### src/rtl/crc32_fcs_buf.sv
// rtl/crc32_fcs_buf.sv - 4-byte delay line holding the trailing FCS candidate bytes
module crc32_fcs_buf (
    input  logic        clk,
    input  logic        rst,
    input  logic        push,
    input  logic        clear,
    input  logic [7:0]  din,
    output logic [7:0]  oldest,
    output logic        full,
    output logic [2:0]  occ,
    output logic [31:0] view
);

    logic [31:0] line_q;
    logic [2:0]  occ_q;

    assign oldest = line_q[7:0];
    assign full   = (occ_q == 3'd4);
    assign occ    = occ_q;

    // Little-endian view of the line as it will look once din is accepted.
    always_comb begin
        view = line_q;
        if (occ_q == 3'd4) begin
            view = {din, line_q[31:8]};
        end else begin
            view[8*occ_q[1:0] +: 8] = din;
        end
    end

    always_ff @(posedge clk) begin
        if (rst || (push && clear)) begin
            line_q <= 32'h0;
            occ_q  <= 3'd0;
        end else if (push) begin
            line_q <= view;
            if (occ_q != 3'd4) begin
                occ_q <= occ_q + 3'd1;
            end
        end
    end

endmodule

### config.mk
export PLATFORM = asap7
export DESIGN_NAME = crc32_fcs_buf
export DESIGN_NICKNAME = d
export VERILOG_FILES = /design/src/rtl/crc32_fcs_buf.sv
export SDC_FILE = /design/constraint.sdc
export NUM_CORES = 1
export LEC_CHECK = 0
export ABC_AREA = 0
export ABC_CLOCK_PERIOD_IN_PS = 210
export BUFFER_PORTS_ARGS = -buffer_cell BUFx4_ASAP7_75t_R
export CELL_PAD_IN_SITES_DETAIL_PLACEMENT = 1
export CELL_PAD_IN_SITES_GLOBAL_PLACEMENT = 1
export CORE_MARGIN = 1.5
export CORE_UTILIZATION = 35
export CORNER = BC
export CTS_CLUSTER_SIZE = 8
export DETAILED_ROUTE_END_ITERATION = 6
export GPL_TIMING_DRIVEN = 0
export PLACE_DENSITY = 0.84
export SYNTH_ARGS = -nofsm -noshare
export SYNTH_HDL_FRONTEND = slang
export SYNTH_SLANG_ARGS = --single-unit
### constraint.sdc
# times in ps, capacitances in fF
create_clock -name clk -period 210 [get_ports clk]
set_clock_uncertainty 5 [all_clocks]
set_input_delay 63 -clock clk [delete_from_list [all_inputs] [get_ports clk]]
set_output_delay 63 -clock clk [all_outputs]
set_load 1 [all_outputs]
* After elaboration in Yosys (flattened, before gate mapping)
Cells that the tools add are included.
** Word-level totals
- Output and inout port bits :: 44
- Input port bits :: 12
- Bits in registers :: 35
** Cells by class
- Equal/unequal tests :: 2
- Shifts and indexed selects :: 2
- Reductions and logical operators :: 3
- Add/subtract/negate cells :: 2
- Muxes and demuxes :: 2
** Operator list (number)
- negator 5 -> 34 bit :: 1
- variable shift 8 x 34 -> 32 bit (first input constant) :: 1
- variable part select 8 x 34 -> 32 bit :: 1
- bitwise mux 32 bit :: 1
- 2-to-1 mux 32 bit :: 1
- adder 3 x 1 -> 3 bit (second input constant) :: 1
- equality test 3 bit (second input constant) :: 1
- inequality test 3 bit (second input constant) :: 1
- AND reduction 2 bit :: 1
- logical AND 1 bit :: 1
- logical OR 1 bit :: 1

* Logic depth before layout (Yosys ltp)
Gate-level depths: netlist of run 1.
- Depth in word-level cells :: 4
- Depth in mapped cells :: 6
- Gate-level depth less buffers :: 4

* Worst setup path before layout of run 1
Ideal clock, no wire load.
- Path type :: register to output
- From :: register occ_q[0], in the netlist occ[0]
- To :: output view[0]
- Slack :: -8.2 ps
- Path buffers :: 2
- Stages on the path, launching flop included :: 6
- Arrival :: 150.2 ps
- Data required time :: 142.0 ps
- Cell sequence :: DFFHQNx1 BUFx6f NAND2x1 BUFx2 NAND2x1 OA21x2
** On the way
- Word-level cells in the longest chain between the ends :: 4
- Elaborated cells on any way between the ends :: 6
- Those cells by class :: add/sub (1); eq/ne (1); shift (2); mux (2)
** RTL lines
- start: declaration :: line 15 : logic [2:0] occ_q;
- start signal: assignment :: line 38 : occ_q <= occ_q + 3'd1;
- negator 5 -> 34 bit :: line 27 : view[8*occ_q[1:0] +: 8] = din;
- variable part select 8 x 34 -> 32 bit / variable shift 8 x 34 -> 32 bit (equally long branches) :: line 27
- bitwise mux 32 bit :: line 27
- 2-to-1 mux 32 bit (*) :: line 24 : if (occ_q == 3'd4) begin
- end: declaration :: line 11 : output logic [31:0] view
Every way passes the cells marked *; elsewhere a longest branch is shown, timed or not.

* Final worst setup path of run 1
- From :: register occ_q[0], in the netlist occ[0]
- To :: output view[24]
Same word-level chain as after synthesis.

==> flow_summary_export.csv, run 1 <==
group,metric,value,unit
clocking,cts_root_buf,"BUFx2",
yosys,yosysMostFrequentCell,"DFFHQNx1",
worst_setup_path,required,142,ps
worst_setup_path,worstPathCellList,"AND2x2 > AO21x2 > BUFx6f > NOR2x2 > AO21x1 > BUFx4f",
floorplan,top_level_ports,56,
worst_setup_path,crit_type,"reg2out",
final_layout,nets,353,
final_layout,antenna_cells,0,
yosys,yosys.area_share.adder,0,%
routing,via_count,2870,
routing,ant_nets,0,
sta,period_minus_slack,264,ps
worst_setup_path,cp.arrival,196,ps
worst_setup_path,endpoint_kind,"output port",
worst_setup_path,cp_max_fo,5,
clocking,cts-htree-levels,2,
clocking,clk_latency,40,ps
outcome,status,"finished with violations",
routing,wl_per_cell,2.32,um
yosys,synth_area_leader_cell,"DFFHQNx1",
yosys,yosysUniqueCellTypes,22,
worst_setup_path,reg2reg_depth,8,
final_layout,syn2layout_area_growth,42.3,%
routing,first_pass_iters,3,
power,total_power,0.805,mW
clocking,clkTransAtPathRegs,27,ps
placed_design,globalplace.congestion,0.553,
final_layout,drive_above_1_share,55.0,%
yosys,synth_comb_area_leader,"compound AO/OA/AOI/OAI gates",
worst_setup_path,critPathSlowestCell,"DFFHQNx2",
sta,final-setup-viol-count,33,
yosys,ys_seq_area_share,31.4,%
global_routing,grt_usage,7.13,%
global_routing,grt_first_pass_wirelength,1470,um
clocking,cts_tree,"done",
yosys,synthCells,260,
floorplan,die_h,12.6,um
worst_setup_path,regToRegEndpoint,"line_q[24]",
flow_run,maxCapViolations,0,
clocking,hold_buffers,0,
worst_setup_path,cp-start-kind,"flip-flop",
final_layout,multi_input_area,19.8,um^2
global_routing,grt.overflow.total,0,
floorplan,row_count,35,
worst_setup_path,cp_slowest_stage_delay,54,ps
clocking,clockBufferDepth,2,
yosys,syn_nets,272,
final_layout,n_fill_cell,601,
yosys,syn_avg_cell_area,0.125,um^2
sta,rsz0062_at_grt,"yes",
yosys,ys_seq_elements,35,
sta,finalCritPeriodShare,126,%
power,p_leak,33.2,nW
power,p_per_area,17400,mW/mm^2
global_routing,grt_start_max_net_pins,13,
worst_hold_path,min_delay_path_depth,3,
floorplan,fp.coreArea,90.8,um^2
sta,fin_ws,-53.6,ps
routing,drc,0,
worst_hold_path,hp-start,"din[1]",
worst_setup_path,r2r_slack,6,ps
sta,worst_pin_slew,46.7,ps
global_routing,grt_pass1_vias,2761,
yosys,synth_warnings,1,
yosys,synth_area_leaders,"DFFHQNx1 31%, AOI221x1 10%, OA211x2 8.6%",
sta,final_max_slew_viol_count,0,
yosys,synthSimpleGateAreaFrac,20.9,%
sta,slew_headroom,85.4,%
placed_design,dp_slack,-41.6,ps
clocking,cts_buffers,5,
worst_setup_path,reg2reg_from,"occ[0]",
yosys,synth-main-ff-cell,"DFFHQNx1",
yosys,synth_top_area_share,31.4,%
floorplan,start_util,35.8,%
outcome,violations,"setup timing",
clocking,clock_sinks,35,
routing,drt_iter0_drc,106,
sta,clock.fmax,3790,MHz
placed_design,hpwlAfterDp,687,um
floorplan,die_x,12.6,um
worst_hold_path,hold_path.class,"in2reg",
yosys,synth_compound_area_share,35.6,%
sta,hold_violations,0,
placed_design,portBuffers,55,
final_layout,seq_area,10.2,um^2
worst_hold_path,hold_path_end,"line_q[25]",
yosys,synth-xor-area-share,0.987,%
yosys,async_flop_share,0,%
routing,finalWirelength,957,um
routing,vias_per_cell,6.97,
floorplan,die_area,160,um^2
yosys,synth_area,32.5,um^2
power,vdd_drop_max,4.79,mV
yosys,synth_common_cells,"35 x DFFHQNx1, 26 x AO21x1, 26 x BUFx2, 26 x NAND2x1, 24 x OA211x2",
[layout by cell type, fill, tap and decap left out, types with 7 or more instances in the layout]
cell,count
INVx1,18
BUFx3,11
AO21x1,25
AOI21x1,9
AOI221x1,16
NOR2x2,7
BUFx4f,24
AND4x1,14
DFFHQNx1,34
BUFx4,24
OA211x2,24
BUFx6f,23
NAND2x1,17
NAND2x2,9
NOR2x1,9
OA21x2,19
BUFx2,26
AND3x1,9
[how the worst max path moves through the flow]
stage | endpoint | startpoint | cells past startpoint | slack, ps
after floorplan | view[0] | occ[0] | 5 | -8
after global placement | view[0] | occ[0] | 6 | -40
after detailed placement | view[0] | occ[0] | 6 | -42
after CTS | view[24] | occ[0] | 7 | -57
after global routing | view[24] | occ[1] | 7 | -60
final | view[24] | occ[0] | 6 | -54
[flip-flops by register name, indices dropped and copies added, names as in the netlist]
| name | count |
|---|---|
| line_q | 32 |
| occ | 3 |
[where the power goes]
group / internal, mW / total, mW / switching, mW
clock: 0.191 / 0.290 / 0.0987
combinational: 0.131 / 0.232 / 0.101
sequential: 0.267 / 0.283 / 0.0159
[kinds of logic (layout without fill, tap and decap cells)]
kind of cell,count (synthesis),in the layout
xor gates and xnor gates,2,2
and+or+nand+nor,74,74
AOI/OAI and AO/OA,96,96
buffers and inverters,53,135
DFF,35,35
[area by class of cell]
cell class | count | area share, %
Buffer | 30 | 6.81
Clock buffer | 8 | 3.19
Inverter | 21 | 2.11
Multi-Input combinational cell | 172 | 42.8
Sequential cell | 35 | 22.1
Tap cell | 70 | 4.42
Timing Repair Buffer | 76 | 18.6
[layer usage]
metal | track usage, % | vias up | wire [um]
M2 | 15.8 | 1595 | 366
M7 | 0 | - | 0
M3 | 14.9 | 154 | 483
M4 | 1.99 | 39 | 75
M6 | 0 | 0 | 0
M5 | 1.79 | 0 | 32
M1 | - | 1082 | -
[metrics by stage]
stage | setup TNS [ps] | utilization (%) | hold slack (ps) | area (um^2) | std cells
floorplan | -71.4 | - | 46.7 | 32.6 | 260
global placement | -664 | 44.3 | 48.8 | 40.3 | 385
finish | -1619 | 50.9 | 47.4 | 46.2 | 412
CTS | -1569 | 49.5 | 47.0 | 45.0 | 408
global route | -1841 | 50.9 | 46.3 | 46.2 | 412
detailed placement | -700 | 44.3 | 49.2 | 40.3 | 385
[worst max-delay path: cells and delay by family, from the launching register on]
kind                   cells  cell delay [ps]
buffers and inverters      2               32
AND/OR/NAND/NOR            2               30
AO/OA/AOI/OAI              2               39
flip-flops                 1               54
[repair_timing]
action | CTS | global route
cloned | 3 | 1
endpoints found under the setup margin | 34 | 36
endpoints found under the hold margin | 0 | 0
setup buffers | 12 | 5
pin swaps | 13 | 7
gates resized for setup | 61 | 27
(Power assumes the default switching activity.)
==> run 2: changes to the inputs <==
CORE_UTILIZATION = 38   (was 35)
PLACE_DENSITY = 0.89   (was 0.84)
==> run 2 against run 1 <==
The run still ends with setup timing unresolved. Hold slack worse by 0.62 ps. Die area down 6.0%. Maximum frequency down 2.4%. Setup slack worse by 6.5 ps. First-iteration DRC count down 46%. Sequential share of layout area up 0.82 points. Routed wire length down 2.6%. Clock power down 26%. Flip-flop and latch count unchanged. Largest power group is now registers.
==> flow_summary_export.csv, run 2 (same netlist as run 1, synthesis figures left out) <==
group,metric,value,unit
outcome,status,"finished with violations",
outcome,violations,"setup timing",
final_layout,nets,349,
final_layout,final_cell_mix,"34 x DFFHQNx1, 25 x BUFx4f, 25 x AO21x1",
floorplan,start_util,39.7,%
clocking,cts_tree,"done",
placed_design,dp.cells,381,
worst_setup_path,required,142,ps
clocking,clk_latency,41,ps
routing,ant_nets,0,
global_routing,grt_usage,7.45,%
sta,worst_pin_slew,44.8,ps
sta,finalCritPeriodShare,129,%
sta,slew_headroom,86.0,%
worst_setup_path,reg2reg_from,"occ[0]",
final_layout,drive_above_1_share,52.7,%
final_layout,final_core_util,54.5,%
global_routing,m2_usage,16.2,%
floorplan,top_level_ports,56,
routing,finalWirelength,932,um
worst_setup_path,critPathSlowestCell,"DFFHQNx2",
power,p_per_area,16300,mW/mm^2
worst_setup_path,cp-start-kind,"flip-flop",
worst_hold_path,hp-start,"din[1]",
worst_hold_path,hold_path_end,"line_q[25]",
worst_setup_path,cp.arrival,202,ps
routing,first_pass_iters,4,
worst_hold_path,min_delay_path_depth,3,
worst_setup_path,reg2reg_depth,8,
worst_setup_path,worstPathCellList,"BUFx6f > NOR2x2 > AO21x2 > BUFx6f > NOR2x1 > AO21x1 > BUFx4f",
clocking,cts_root_buf,"BUFx2",
global_routing,grt_first_pass_wirelength,1410,um
clocking,clock_sinks,35,
worst_setup_path,crit_type,"reg2out",
sta,final-setup-viol-count,34,
power,p_leak,30.9,nW
worst_setup_path,cp_slowest_stage_delay,56,ps
worst_hold_path,hold_path.class,"in2reg",
global_routing,top_usage_layer,"M2",
sta,clock.fmax,3700,MHz
final_layout,fin_cells,404,
sta,rsz0062_at_grt,"yes",
sta,tns,-1683,ps
sta,period_minus_slack,270,ps
floorplan,fp.coreArea,81.8,um^2
global_routing,grt_start_max_net_pins,12,
sta,final_max_slew_viol_count,0,
worst_setup_path,r2r_slack,16,ps
routing,drc,0,
worst_setup_path,endpoint_kind,"output port",
final_layout,antenna_cells,0,
global_routing,grtUsagem4,2.47,%
placed_design,globalplace.congestion,0.556,
floorplan,die_x,12.2,um
clocking,cts-htree-levels,2,
clocking,clockBufferDepth,2,
sta,fin_ws,-60.1,ps
flow_run,maxCapViolations,0,
sta,hold_ws,46.8,ps
worst_setup_path,regToRegEndpoint,"line_q[21]",
placed_design,hpwlAfterDp,671,um
global_routing,grt_pass1_vias,2684,
routing,via_count,2865,
final_layout,layout_commonest_cell,"DFFHQNx1",
floorplan,die_area,150,um^2
floorplan,row_count,33,
sta,hold_violations,0,
power,vdd_drop_max,5.57,mV
final_layout,largest-register,"line_q",
clocking,cts_buffers,5,
clocking,clkTransAtPathRegs,27,ps
placed_design,portBuffers,55,
worst_setup_path,cp_max_fo,7,
worst_setup_path,cpMostUsedCell,"BUFx6f",
routing,vias_per_cell,7.09,
routing,wl_per_cell,2.31,um
final_layout,syn2layout_area_growth,37.2,%
global_routing,grt.overflow.total,0,
final_layout,largest_register_ff_count,32,
global_routing,m3_usage,15.3,%
floorplan,die_h,12.2,um
routing,drt_iter0_drc,57,
[run 2: worst max-delay path by stage]
stage / startpoint / cells after the start / to
after CTS: occ[0] / 7 / view[30]
after floorplan: occ[0] / 5 / view[0]
after global placement: occ[0] / 6 / view[0]
final: occ[0] / 7 / view[30]
after global routing: occ[0] / 7 / view[30]
after detailed placement: occ[0] / 6 / view[0]
[run 2: metal layers]
metal	routed length, um	part of all wire, %
M3	468	50
M4	81	8.7
M5	30	3.2
M6	0	0
M7	0	0
M2	351	38
[run 2: repair_timing]
action	4_1_cts	5_1_grt
resized for setup	67	8
setup endpoints to repair	34	35
hold buffers	0	0
pin swaps	16	6
setup buffers	12	2
cloned	2	1
[run 2: critical path: cells and delay by family (launching register included)]
family | cells | cell delay [ps]
DFF | 1 | 56
buffers and inverters | 3 | 50
AOI/OAI and AO/OA | 2 | 37
and+or+nand+nor | 2 | 14
[run 2: report_power, final]
group          switching, mW  leakage (nW)  internal [mW]
clock                 0.0959         0.848          0.118
combinational         0.0997          24.3          0.133
sequential            0.0153          5.75          0.267
[run 2: final cells by class]
type                            count  area [um^2]
Clock buffer                        8         1.04
Fill cell                         573         37.2
Timing Repair Buffer               72         7.93
Buffer                             30         3.08
Sequential cell                    35         10.2
Tap cell                           66         1.92
Inverter                           21        0.948
Multi-Input combinational cell    172         19.4
[run 2: through the flow]
stage / power [mW] / setup WS [ps] / cell area (um^2)
detailed placement: 0.488 / -42.5 / 40.2
finish: 0.728 / -60.1 / 44.6
global route: 0.745 / -65.4 / 44.6
global placement: 0.486 / -42.5 / 40.2
CTS: 0.725 / -58.5 / 44.1
floorplan: 0.410 / -8.23 / 32.6
==> run 3: changes to the inputs <==
==> constraint.sdc (replaced) <==
# times in ps, capacitances in fF
create_clock -name clk -period 210 [get_ports clk]
set_clock_uncertainty 5 [all_clocks]
set_input_delay 10.5 -clock clk [delete_from_list [all_inputs] [get_ports clk]]
set_output_delay 10.5 -clock clk [all_outputs]
set_load 1 [all_outputs]
==> run 3 against run 2 <==
The run still ends with setup timing unresolved. Largest cell class unchanged. Sequential power barely moved. Critical endpoint is now view[29]. Hold slack lost 38 ps. Via count grew 1.5%. Largest power group unchanged. Flip-flop and latch count unchanged.
==> flow_summary_export.csv, run 3 (same netlist as run 1, synthesis figures left out) <==
group,metric,value,unit
outcome,status,"finished with violations",
outcome,violations,"setup timing",
power,p_per_area,15000,mW/mm^2
sta,finalCritPeriodShare,102,%
final_layout,design_area,44.1,um^2
routing,m2_length,339,um
power,combPwrFrac,33.0,%
placed_design,dp.cells,381,
placed_design,hpwlAfterDp,684,um
routing,finalWirelength,957,um
final_layout,layout_commonest_cell,"BUFx4",
routing,via_count,2907,
worst_setup_path,cp-start-kind,"flip-flop",
global_routing,grt_start_max_net_pins,18,
power,p_int,0.468,mW
placed_design,dpl-instance-area,40.0,um^2
floorplan,top_level_ports,56,
sta,hold_violations,0,
floorplan,die_h,12.2,um
routing,wl_per_cell,2.31,um
worst_hold_path,hp-start,"rst",
worst_setup_path,required,195,ps
worst_hold_path,min_delay_path_depth,4,
routing,m4WireLength,102,um
clocking,cts-htree-levels,2,
flow_run,maxCapViolations,0,
global_routing,grt_first_pass_wirelength,1460,um
final_layout,final_cell_mix,"46 x BUFx4, 35 x BUFx2, 33 x DFFHQNx1",
global_routing,grt_usage,7.58,%
final_layout,nets,360,
final_layout,n_fill_cell,575,
global_routing,m3_usage,16.0,%
final_layout,seq_area,10.2,um^2
final_layout,largest_register_ff_count,32,
final_layout,multi_input_area,19.0,um^2
floorplan,fp.coreArea,81.8,um^2
worst_setup_path,regToRegEndpoint,"line_q[26]",
worst_setup_path,worst-path-buf-inv,4,
worst_hold_path,hold_path_end,"line_q[9]",
sta,fin_ws,-4.71,ps
routing,ant_nets,0,
global_routing,grt.overflow.total,0,
sta,slew_headroom,86.0,%
worst_setup_path,endpoint_kind,"output port",
power,total_power,0.663,mW
sta,hold_ws,8.74,ps
final_layout,syn2layout_area_growth,35.9,%
power,p_leak,29.9,nW
worst_setup_path,crit_family,"buffers and inverters",
clocking,clock_sinks,35,
global_routing,m2_usage,16.1,%
sta,worst_pin_slew,44.9,ps
floorplan,die_x,12.2,um
global_routing,grt_pass1_vias,2756,
floorplan,start_util,39.7,%
final_layout,drive_above_1_share,53.0,%
power,p_switching,0.195,mW
global_routing,top_usage_layer,"M2",
power,vdd_drop_max,3.62,mV
worst_setup_path,worstPathCellList,"INVx1 > BUFx6f > AO21x2 > BUFx6f > NOR2x1 > AO21x1 > BUFx4f",
sta,period_minus_slack,215,ps
power,switching_share,29.5,%
routing,drc,0,
worst_setup_path,r2r_slack,28,ps
power,power_frac_seq,42.3,%
placed_design,globalplace.congestion,0.543,
sta,final-setup-viol-count,27,
worst_setup_path,crit_type,"reg2out",
routing,drt_iter0_drc,66,
floorplan,die_area,150,um^2
routing,vias_per_cell,7.00,
final_layout,final_core_util,54.0,%
worst_setup_path,cp.arrival,199,ps
global_routing,grtUsagem4,2.39,%
floorplan,row_count,33,
clocking,cts_root_buf,"BUFx2",
final_layout,largest-register,"line_q",
worst_setup_path,critPathSlowestCell,"DFFHQNx1",
routing,first_pass_iters,4,
power,clock_power_share,24.7,%
worst_setup_path,reg2reg_depth,7,
sta,final_max_slew_viol_count,0,
worst_setup_path,cp_max_fo,10,
clocking,clockBufferDepth,2,
placed_design,portBuffers,55,
worst_setup_path,cpMostUsedCell,"BUFx6f",
worst_setup_path,crit_path_start,"occ[2]",
worst_setup_path,cp_slowest_stage_delay,43,ps
final_layout,antenna_cells,0,
final_layout,fin_cells,415,
clocking,cts_buffers,5,
clocking,clk_latency,39,ps
routing,wl_m3,491,um
worst_setup_path,reg2reg_from,"occ[2]",
sta,rsz0062_at_grt,"yes",
sta,clock.fmax,4660,MHz
clocking,clkTransAtPathRegs,25,ps
clocking,cts_tree,"done",
worst_hold_path,hold_path.class,"in2reg",
run 3: cell types whose count changed in the layout (fill, tap and decap cells not counted), sizes merged:
cell and delta:
BUF +11
run 3: per-stage QoR:
step | worst slack (ps) | setup TNS (ps)
2_1_floorplan | 35.8 | 0
3_3_place_gp | 12.7 | 0
3_5_place_dp | 10.2 | 0
4_1_cts | -4.37 | -39.4
5_1_grt | -10.6 | -259
6_report | -4.71 | -74.6
run 3: routing by layer:
layer | vias to the layer above | part of all wire [%]
M2 | 1575 | 35
M1 | 1096 | -
M3 | 200 | 51
M4 | 36 | 11
M5 | 0 | 2.4
M6 | 0 | 0
M7 | - | 0
run 3: worst max-delay path by stage:
stage / end / slack [ps] / depth (start not counted)
floorplan: line_q[31] / 36 / 6
global placement: view[0] / 13 / 6
detailed placement: view[0] / 10 / 6
CTS: view[24] / -4 / 7
global route: view[17] / -11 / 6
finish: view[29] / -5 / 7
run 3: final cells by class:
class,count,area share [%]
multi-input combinational,172,43.1
sequential,35,23.2
timing repair buffer,83,18.7
buffer,30,6.80
tap,66,4.36
inverter,21,2.15
clock buffer,8,1.68
run 3: tightest hold or removal path, cell delays in order:
cell and delay, ps:
BUFx4 15, AOI21x1 13, OA21x2 16, OA21x2 11
run 3: what timing repair did:
action                                  CTS  global route
setup buffers                             8            11
pin swaps                                 4             2
gates cloned                              0             1
gates resized for setup                  27            11
endpoints found under the setup margin   27            31
hold buffers                              8             0
endpoints found under the hold margin     8             0
run 3: power by group through the flow:
| stage | Clock, mW | Sequential [mW] | Combinational [mW] |
|---|---|---|---|
| after global placement | 0 | 0.290 | 0.195 |
| after CTS | 0.163 | 0.280 | 0.206 |
| after floorplan | 0 | 0.289 | 0.121 |
| final | 0.164 | 0.280 | 0.219 |
| after detailed placement | 0 | 0.290 | 0.197 |
| after global routing | 0.171 | 0.281 | 0.228 |
